<file path="config.mk">
export PLATFORM = ihp-sg13g2
export DESIGN_NAME = btnctrl_pixel_fetch_flat
export DESIGN_NICKNAME = d
export VERILOG_FILES = /design/src/rtl/btnctrl_pixel_fetch_if.sv /design/src/rtl/btnctrl_pixel_fetch.sv /design/src/flat_wrapper.sv
export SDC_FILE = /design/constraint.sdc
export NUM_CORES = 1
export LEC_CHECK = 0
export BUFFER_PORTS_ARGS = -buffer_cell sg13g2_buf_4
export CORE_MARGIN = 22
export CORE_UTILIZATION = 57
export DETAILED_ROUTE_END_ITERATION = 8
export PLACE_DENSITY = 0.81
export RECOVER_POWER = 100
export SETUP_SLACK_MARGIN = 0.5
export SYNTH_ARGS = -nofsm -noshare
export SYNTH_HDL_FRONTEND = slang
export SYNTH_SLANG_ARGS = --single-unit
export TNS_END_PERCENT = 100
</file>
<file path="constraint.sdc">
create_clock -name clk -period 3.73 [get_ports clk]
set_input_delay 0.1865 -clock clk [delete_from_list [all_inputs] [get_ports clk]]
set_output_delay 0.1865 -clock clk [all_outputs]
set_load 0.02 [all_outputs]
</file>
<file path="src/rtl/btnctrl_pixel_fetch_if.sv">
// rtl/btnctrl_pixel_fetch_if.sv - read-only SRAM bus between pixel fetch and screen SRAM
//   sram_en   : read enable, driven by the fetch side
//   sram_addr : read address, driven by the fetch side
//   sram_data : registered read data, one cycle after sram_addr
interface btnctrl_pixel_fetch_if #(
  parameter int DATA_WIDTH = 8,
  parameter int ADDR_WIDTH = 16
);
  logic                  sram_en;
  logic [ADDR_WIDTH-1:0] sram_addr;
  logic [DATA_WIDTH-1:0] sram_data;

  modport master (output sram_en, output sram_addr, input sram_data);
  modport slave  (input sram_en, input sram_addr, output sram_data);
endinterface

</file>
<file path="src/rtl/btnctrl_pixel_fetch.sv">
// rtl/btnctrl_pixel_fetch.sv - 2x-scaled RGB332 window fetch, RGB444 composite and blink FSM
//   clk, reset_n          : pixel clock, asynchronous active-low reset
//   pixel_x/pixel_y       : current VGA coordinate
//   video_on              : visible-area flag
//   frame_tick, blink_req : start-of-frame pulse, blink request pulse
//   bg_rgb                : background colour aligned with pixel_x/y
//   sram                  : SRAM read bus (master side)
//   rgb_o/rgb_valid       : composited pixel, video_on delayed 3 cycles
//   sprite_hit            : opaque image pixel drawn
//   blink_busy            : blink sequence in progress
module btnctrl_pixel_fetch #(
  parameter int                  DATA_WIDTH   = 8,
  parameter int                  ADDR_WIDTH   = 16,
  parameter int                  IMG_W        = 160,
  parameter int                  IMG_H        = 120,
  parameter int                  ORG_X        = 160,
  parameter int                  ORG_Y        = 120,
  parameter logic [DATA_WIDTH-1:0] TRANSPARENT = 8'hE3,
  parameter int                  BLINK_FRAMES = 8,
  parameter int                  BLINK_COUNT  = 3
) (
  input  logic                  clk,
  input  logic                  reset_n,
  input  logic [9:0]            pixel_x,
  input  logic [9:0]            pixel_y,
  input  logic                  video_on,
  input  logic                  frame_tick,
  input  logic                  blink_req,
  input  logic [11:0]           bg_rgb,
  btnctrl_pixel_fetch_if.master sram,
  output logic [11:0]           rgb_o,
  output logic                  rgb_valid,
  output logic                  sprite_hit,
  output logic                  blink_busy
);

  localparam logic [9:0] X_LO = 10'(ORG_X);
  localparam logic [9:0] X_HI = 10'(ORG_X + 2 * IMG_W);
  localparam logic [9:0] Y_LO = 10'(ORG_Y);
  localparam logic [9:0] Y_HI = 10'(ORG_Y + 2 * IMG_H);
  localparam int FW = (BLINK_FRAMES < 2) ? 1 : $clog2(BLINK_FRAMES + 1);
  localparam int PW = (BLINK_COUNT  < 2) ? 1 : $clog2(BLINK_COUNT + 1);

  // ---------------- stage 1: window test and address ----------------
  logic                  in_win;
  logic [9:0]            dx_half, dy_half;
  logic [ADDR_WIDTH-1:0] addr_calc;

  assign in_win = video_on && (pixel_x >= X_LO) && (pixel_x < X_HI)
                           && (pixel_y >= Y_LO) && (pixel_y < Y_HI);
  // Each source pixel covers a 2x2 screen block, so drop the LSB of the offset.
  assign dx_half   = (pixel_x - X_LO) >> 1;
  assign dy_half   = (pixel_y - Y_LO) >> 1;
  assign addr_calc = ADDR_WIDTH'(dy_half) * ADDR_WIDTH'(IMG_W) + ADDR_WIDTH'(dx_half);

  logic        win1, von1, win2, von2;
  logic [11:0] bg1, bg2;

  always_ff @(posedge clk or negedge reset_n) begin
    if (!reset_n) begin
      sram.sram_en   <= 1'b0;
      sram.sram_addr <= '0;
      win1           <= 1'b0;
      von1           <= 1'b0;
      bg1            <= '0;
    end else begin
      sram.sram_en <= in_win;
      // Holding the address outside the window avoids needless SRAM toggling.
      if (in_win) sram.sram_addr <= addr_calc;
      win1 <= in_win;
      von1 <= video_on;
      bg1  <= bg_rgb;
    end
  end

  // ---------------- stage 2: SRAM read in flight ----------------
  always_ff @(posedge clk or negedge reset_n) begin
    if (!reset_n) begin
      win2 <= 1'b0;
      von2 <= 1'b0;
      bg2  <= '0;
    end else begin
      win2 <= win1;
      von2 <= von1;
      bg2  <= bg1;
    end
  end

  // ---------------- blink FSM ----------------
  typedef enum logic [1:0] {S_IDLE, S_ON, S_OFF} blink_state_t;

  blink_state_t  state, state_nxt;
  logic [FW-1:0] frame_cnt, frame_nxt;
  logic [PW-1:0] pair_cnt, pair_nxt, pair_inc;
  logic          frame_last;
  logic          blink_inv;

  assign frame_last = (frame_cnt == FW'(BLINK_FRAMES - 1));
  assign pair_inc   = pair_cnt + PW'(1);

  always_ff @(posedge clk or negedge reset_n) begin
    if (!reset_n) begin
      state     <= S_IDLE;
      frame_cnt <= '0;
      pair_cnt  <= '0;
    end else begin
      state     <= state_nxt;
      frame_cnt <= frame_nxt;
      pair_cnt  <= pair_nxt;
    end
  end

  always_comb begin
    state_nxt = state;
    frame_nxt = frame_cnt;
    pair_nxt  = pair_cnt;
    case (state)
      S_IDLE: begin
        // A frame_tick coinciding with the request is deliberately not counted.
        if (blink_req) begin
          state_nxt = S_ON;
          frame_nxt = '0;
          pair_nxt  = '0;
        end
      end
      S_ON: begin
        if (frame_tick) begin
          if (frame_last) begin
            state_nxt = S_OFF;
            frame_nxt = '0;
          end else begin
            frame_nxt = frame_cnt + FW'(1);
          end
        end
      end
      S_OFF: begin
        if (frame_tick) begin
          if (frame_last) begin
            frame_nxt = '0;
            pair_nxt  = pair_inc;
            state_nxt = (pair_inc == PW'(BLINK_COUNT)) ? S_IDLE : S_ON;
          end else begin
            frame_nxt = frame_cnt + FW'(1);
          end
        end
      end
      default: state_nxt = S_IDLE;
    endcase
  end

  always_comb begin
    blink_busy = (state != S_IDLE);
    blink_inv  = (state == S_ON);
  end

  // ---------------- stage 3: expand and composite ----------------
  logic [DATA_WIDTH-1:0] d;
  logic [11:0]           img, img_x;
  logic                  opaque;

  assign d      = sram.sram_data;
  // Replicate the MSBs so full-scale RGB332 maps to full-scale RGB444.
  assign img    = {d[7:5], d[7], d[4:2], d[4], d[1:0], d[1:0]};
  assign img_x  = blink_inv ? (img ^ 12'hFFF) : img;
  assign opaque = win2 && (d != TRANSPARENT);

  always_ff @(posedge clk or negedge reset_n) begin
    if (!reset_n) begin
      rgb_o      <= '0;
      rgb_valid  <= 1'b0;
      sprite_hit <= 1'b0;
    end else begin
      rgb_valid  <= von2;
      sprite_hit <= opaque;
      if (!von2)       rgb_o <= '0;
      else if (opaque) rgb_o <= img_x;
      else             rgb_o <= bg2;
    end
  end

endmodule

</file>
<file path="src/flat_wrapper.sv">
// flat-port wrapper written by rule: the top's interface ports become plain ports
module btnctrl_pixel_fetch_flat 
#(
  parameter int                  DATA_WIDTH   = 8,
  parameter int                  ADDR_WIDTH   = 16,
  parameter int                  IMG_W        = 160,
  parameter int                  IMG_H        = 120,
  parameter int                  ORG_X        = 160,
  parameter int                  ORG_Y        = 120,
  parameter logic [DATA_WIDTH-1:0] TRANSPARENT = 8'hE3,
  parameter int                  BLINK_FRAMES = 8,
  parameter int                  BLINK_COUNT  = 3
)
  (clk, reset_n, pixel_x, pixel_y, video_on, frame_tick, blink_req, bg_rgb, rgb_o, rgb_valid, sprite_hit, blink_busy, sram_sram_en, sram_sram_addr, sram_sram_data);
  btnctrl_pixel_fetch_if #(.DATA_WIDTH(DATA_WIDTH), .ADDR_WIDTH(ADDR_WIDTH)) sram_i ();
  input  logic clk;
  input  logic reset_n;
  input  logic [9:0] pixel_x;
  input  logic [9:0] pixel_y;
  input  logic video_on;
  input  logic frame_tick;
  input  logic blink_req;
  input  logic [11:0] bg_rgb;
  output logic [11:0] rgb_o;
  output logic rgb_valid;
  output logic sprite_hit;
  output logic blink_busy;
  output wire logic [$bits(sram_i.sram_en)-1:0] sram_sram_en;
  output wire logic [$bits(sram_i.sram_addr)-1:0] sram_sram_addr;
  input wire logic [$bits(sram_i.sram_data)-1:0] sram_sram_data;
  assign sram_sram_en = sram_i.sram_en;
  assign sram_sram_addr = sram_i.sram_addr;
  assign sram_i.sram_data = sram_sram_data;
  btnctrl_pixel_fetch #(.DATA_WIDTH(DATA_WIDTH), .ADDR_WIDTH(ADDR_WIDTH), .IMG_W(IMG_W), .IMG_H(IMG_H), .ORG_X(ORG_X), .ORG_Y(ORG_Y), .TRANSPARENT(TRANSPARENT), .BLINK_FRAMES(BLINK_FRAMES), .BLINK_COUNT(BLINK_COUNT)) u_core (.clk(clk), .reset_n(reset_n), .pixel_x(pixel_x), .pixel_y(pixel_y), .video_on(video_on), .frame_tick(frame_tick), .blink_req(blink_req), .bg_rgb(bg_rgb), .sram(sram_i), .rgb_o(rgb_o), .rgb_valid(rgb_valid), .sprite_hit(sprite_hit), .blink_busy(blink_busy));
endmodule
</file>
Word level (Yosys, flattened, before mapping)
Index checks and enable logic that the tools add are counted.
{"block": "op_classes", "n_bitwise": 1, "magnitude_cmp": 4, "addsub": 5, "multipliers": 1, "n_mux": 18, "n_reduce_logical": 13, "n_eq_ne": 11}
{"op": "$mux 12", "count": 3}
{"op": "$lt 10x9->1 const B", "count": 2}
{"op": "$add 16x9->16", "count": 1}
{"op": "$mux 2", "count": 8}
{"op": "$mux 4", "count": 3}
{"op": "$not 12->12", "count": 1}
{"op": "$mul 9x3->11 const B", "count": 1}
{"op": "$ge 10x7->1 const B", "count": 1}
{"op": "$ge 10x8->1 const B", "count": 1}
{"op": "$sub 10x7->10 const B", "count": 1}
{"op": "$sub 10x8->10 const B", "count": 1}
{"op": "$ne 8x8->1 const B", "count": 1}
{"op": "$pmux 4 s2", "count": 1}
{"op": "$ne 2x1->1 const B", "count": 3}
{"op": "$ne 2x2->1 const B", "count": 3}
{"op": "$pmux 2 s3", "count": 1}
{"op": "$reduce_bool 2->1", "count": 3}
{"op": "$logic_and 1x1->1", "count": 5}
{"op": "$reduce_and 5->1", "count": 1}
{"op": "$add 4x1->4 const B", "count": 1}
{"op": "$eq 2x2->1 const B", "count": 2}
{"op": "$eq 4x3->1 const B", "count": 1}
{"op": "$pmux 2 s2", "count": 1}
{"op": "$reduce_and 4->1", "count": 1}
{"op": "other kinds (6)", "count": 6}
{"block": "word_totals", "in_bits": 45, "ff_bits": 66, "elab_cells": 66}

Logic depth before layout (Yosys ltp)
{"block": "logic_depth", "ltp_word": 6, "ltp_mapped": 10}

Worst setup path before layout
OpenSTA, ideal clock, no wires.
{"block": "synth_path", "path_kind": "in2reg", "startpoint": "input port pixel_y[1]", "endpoint": "register, netlist name u_core.sram.sram_addr[14]", "path_stages": 9, "path_slack_ns": 2.303, "arrival_ns": 1.305, "path_buffers": 1, "required_ns": 3.608, "path_cell_list": "buf_4 a21o_1 mux4_1 xnor2_1 or4_1 nor3_2 nor2b_2 xnor2_1 o21ai_1"}
{"block": "synth_via", "elab_chain_cells": 3, "word_cells_on_any_way": 7, "classes_between": "2 x add/sub; 1 x mul; 2 x order compare; 2 x reduce/logical"}
{"element": "from (decl)", "line": "flat_wrapper.sv:19", "rtl": "input logic [9:0] pixel_y;"}
{"element": "$sub 10x7->10 or $ge 10x7->1 (tied branches)", "line": "btnctrl_pixel_fetch.sv:53, btnctrl_pixel_fetch.sv:50"}
{"element": "$mul 9x3->11 or $logic_and 1x1->1 (tied branches)", "line": "btnctrl_pixel_fetch.sv:54, btnctrl_pixel_fetch.sv:50"}
{"element": "$add 16x9->16 or $logic_and 1x1->1 (tied branches)", "line": "btnctrl_pixel_fetch.sv:54, btnctrl_pixel_fetch.sv:50"}
Several ways; a longest one is shown, not always the timed one.
A chain may end at the register's enable or synchronous reset.

Worst setup path after layout
{"block": "layout_path", "startpoint": "input port pixel_y[5]", "endpoint": "register, netlist name u_core.sram.sram_addr[1]"}
{"block": "layout_via", "elab_chain_cells": 3, "word_cells_on_any_way": 4, "classes_between": "2 x order compare; 2 x reduce/logical"}
{"element": "$ge 10x7->1", "line": "btnctrl_pixel_fetch.sv:50", "rtl": "&& (pixel_y >= Y_LO) && (pixel_y < Y_HI);"}
{"element": "$logic_and 1x1->1", "line": "btnctrl_pixel_fetch.sv:50"}
{"element": "$logic_and 1x1->1 (*)", "line": "btnctrl_pixel_fetch.sv:50"}
Every way passes the cells marked *; elsewhere a longest branch is shown, timed or not.

==> flow_summary.json <==
{
  "drt_iter0_drc": 119,
  "hold_path.class": "in2reg",
  "gp_congestion": 0.511,
  "synth.avg_cell_area_um2": 17.4,
  "dpl.hpwl_um": 8360,
  "setup_tns_ps": 0,
  "cp_max_fo": 8,
  "cts_buffers": 17,
  "chipWidth_um": 148,
  "die_y_um": 148,
  "leakage_nw": 237,
  "cts_max_level": 4,
  "drc": 0,
  "antenna_found_initial": 0,
  "antenna_cells": 0,
  "cp-start-kind": "input port",
  "crit_path_cell_trace": "buf_1 -> buf_1 -> buf_1 -> nand2_1 -> o21ai_1 -> a21oi_1 -> nand2b_1 -> buf_1 -> buf_1 -> buf_1 -> mux2_1",
  "tightest_slew_ps": 278,
  "cts_setup_buffers": 0,
  "clock_path_buffers": 2,
  "grt_pass1_vias": 2720,
  "wl_per_cell_um": 22.4,
  "clock.fmax_mhz": 629,
  "overflow": 0,
  "num_rows": 27,
  "syn_area_um2": 6190,
  "clock_latency_ps": 330,
  "worstSetupPathType": "in2reg",
  "slowest_delay_ps": 210,
  "groute.usage.overall_pct": 6.85,
  "die_area_um2": 22000,
  "violations": "max-fanout violations",
  "vdd_drop_max_mv": 1.48,
  "via_per_inst": 5.68,
  "finalClockSkew_ps": 3.02,
  "core_um2": 10600,
  "mostFrequentLayoutCells": "buf_1 (68), dfrbpq_1 (66), inv_1 (41), o21ai_1 (41)",
  "clock-sinks": 66,
  "synth_cell_types": 35,
  "ys_ff_latch": 66,
  "cpMostUsedCell": "buf_1",
  "synth_warnings": 1,
  "cts-root-buf": "buf_4",
  "layout_commonest_cell": "buf_1",
  "yosysSeqAreaShare_pct": 52.2,
  "cp.required_ps": 3940,
  "drv_fanout": 1,
  "cellPowerDensity_nw_per_um2": 260,
  "utilization_pct": 72.4,
  "finalMaxSlewViolations": 0,
  "power_mw": 1.99,
  "tap_cells": 0,
  "initial_utilization_pct": 58.5,
  "antenna_left": 0,
  "synthesis.nets": 401,
  "dr.pass1.iters": 4,
  "port_buffers": 74,
  "seq_area_um2": 3230,
  "cts.reportedPaths.clkPinSlew_ps": 30,
  "num-nets-final": 519,
  "cts_tree": "built",
  "grt_max_degree": 17,
  "hold_violations": 0,
  "grt_setup_unrepaired": "no",
  "min_period_ps": 1590,
  "syn_inst": 356,
  "fin_crit_sh_pct": 42.6,
  "fillerInstances": 480,
  "vias": 2759,
  "grt_pass1_wl_um": 16800,
  "slew_headroom_pct": 88.9,
  "cts_resized": 0,
  "status": "finished with violations",
  "endpoint_kind": "flip-flop",
  "worstPathArrival_ps": 1800,
  "drv_cap": 0,
  "crit_slowest_cell": "buf_1",
  "multiInputGateArea_um2": 2550,
  "area_delta_synth_final_pct": 23.7,
  "io_pins": 77,
  "report.final.setup_viol": 0,
  "synth_ff_type": "dfrbpq_1",
  "drive_gt1_share_pct": 9.88,
  "wl_um": 10900
}
-- Yosys cell counts, types with 9 or more instances --
cell | instances | area share [%]
xor2_1 | 14 | 3.3
xnor2_1 | 24 | 5.6
nand3_1 | 17 | 2.5
nor2b_1 | 11 | 1.6
inv_1 | 27 | 2.4
buf_1 | 9 | 1.1
dfrbpq_1 | 66 | 52
a21oi_1 | 20 | 2.9
nor2_1 | 22 | 2.6
o21ai_1 | 41 | 6.0
nand2_1 | 26 | 3.0
a21o_1 | 9 | 1.8
-- worst max-delay path, delay by kind of cell --
family                 cells  cell delay [ps]
buffers and inverters      6              980
multiplexers               1              190
AND/OR/NAND/NOR            2              240
AO/OA/AOI/OAI              2              200
-- layout make-up --
class | instances | share of cell area (%)
clock buffer | 17 | 5.12
clock inverter | 14 | 0.995
inverter | 27 | 1.92
multi-input combinational | 243 | 33.3
sequential | 66 | 42.2
timing repair buffer | 119 | 16.4
-- timing repair --
action	in CTS	in global routing
hold buffers	13	0
hold endpoints to repair	13	0
setup endpoints to repair	0	0
-- sequential cells by signal, indices dropped and copies added (netlist names) --
name / cells
u_core.sram.sram_addr: 16
u_core.bg1: 12
u_core.bg2: 12
u_core.rgb_o: 12
u_core.frame_cnt: 4
u_core.pair_cnt: 2
u_core.state: 2
u_core.rgb_valid: 1
u_core.sprite_hit: 1
u_core.sram.sram_en: 1
u_core.von1: 1
u_core.von2: 1
u_core.win2: 1
-- report_power, final --
| part | switching [mW] | total, mW | internal (mW) |
|---|---|---|---|
| Sequential | 0.0336 | 1.11 | 1.07 |
| Clock | 0.198 | 0.532 | 0.334 |
| Combinational | 0.206 | 0.354 | 0.148 |
-- through the flow --
stage	area [um2]	setup WS, ps	hold WS (ps)	std cells
3_3_place_gp	7250	1900	185	442
5_1_grt	7660	2000	26.0	486
3_5_place_dp	7250	1860	184	442
6_report	7660	2140	49.3	486
4_1_cts	7930	2210	34.2	486
2_1_floorplan	6190	2300	184	356
-- final timing paths --
check / from / end / slack (ps) / depth (start not counted)
setup / recovery: pixel_y[5] / u_core.sram.sram_addr[1]$_DFFE_PN0P_ / 2140 / 11
setup reg to reg: u_core.frame_cnt[0]$_DFFE_PN0P_ / u_core.pair_cnt[1]$_DFFE_PN0P_ / 2510 / 8
min in group asynchronous: reset_n / u_core.bg2[1]$_DFF_PN0_ / 120 / 1
max in group asynchronous: reset_n / u_core.pair_cnt[1]$_DFFE_PN0P_ / 2880 / 4
hold reg to reg: u_core.bg1[9]$_DFF_PN0_ / u_core.bg2[9]$_DFF_PN0_ / 190 / 0
hold / removal: pixel_x[5] / u_core.sram.sram_addr[4]$_DFFE_PN0P_ / 50 / 2
-- per-layer routing --
| metal | part of all wire (%) | vias to the layer above | routed length (um) | track usage (%) |
|---|---|---|---|---|
| Metal5 | 0 | - | 0 | 0 |
| Metal4 | 2.2 | 0 | 240 | 0.192 |
| Metal3 | 39 | 52 | 4210 | 9.67 |
| Metal2 | 59 | 1203 | 6440 | 18.7 |
| Metal1 | - | 1504 | - | - |
-- kinds of logic after synthesis --
kind of cell / after synthesis / synth area share, %
compound gates: 82 / 13.3
xor+xnor: 38 / 8.91
buf+inv: 47 / 6.42
flops: 66 / 52.2
mux: 8 / 2.67
simple gates: 115 / 16.5
Note: power is estimated with default switching activity, not from simulation.
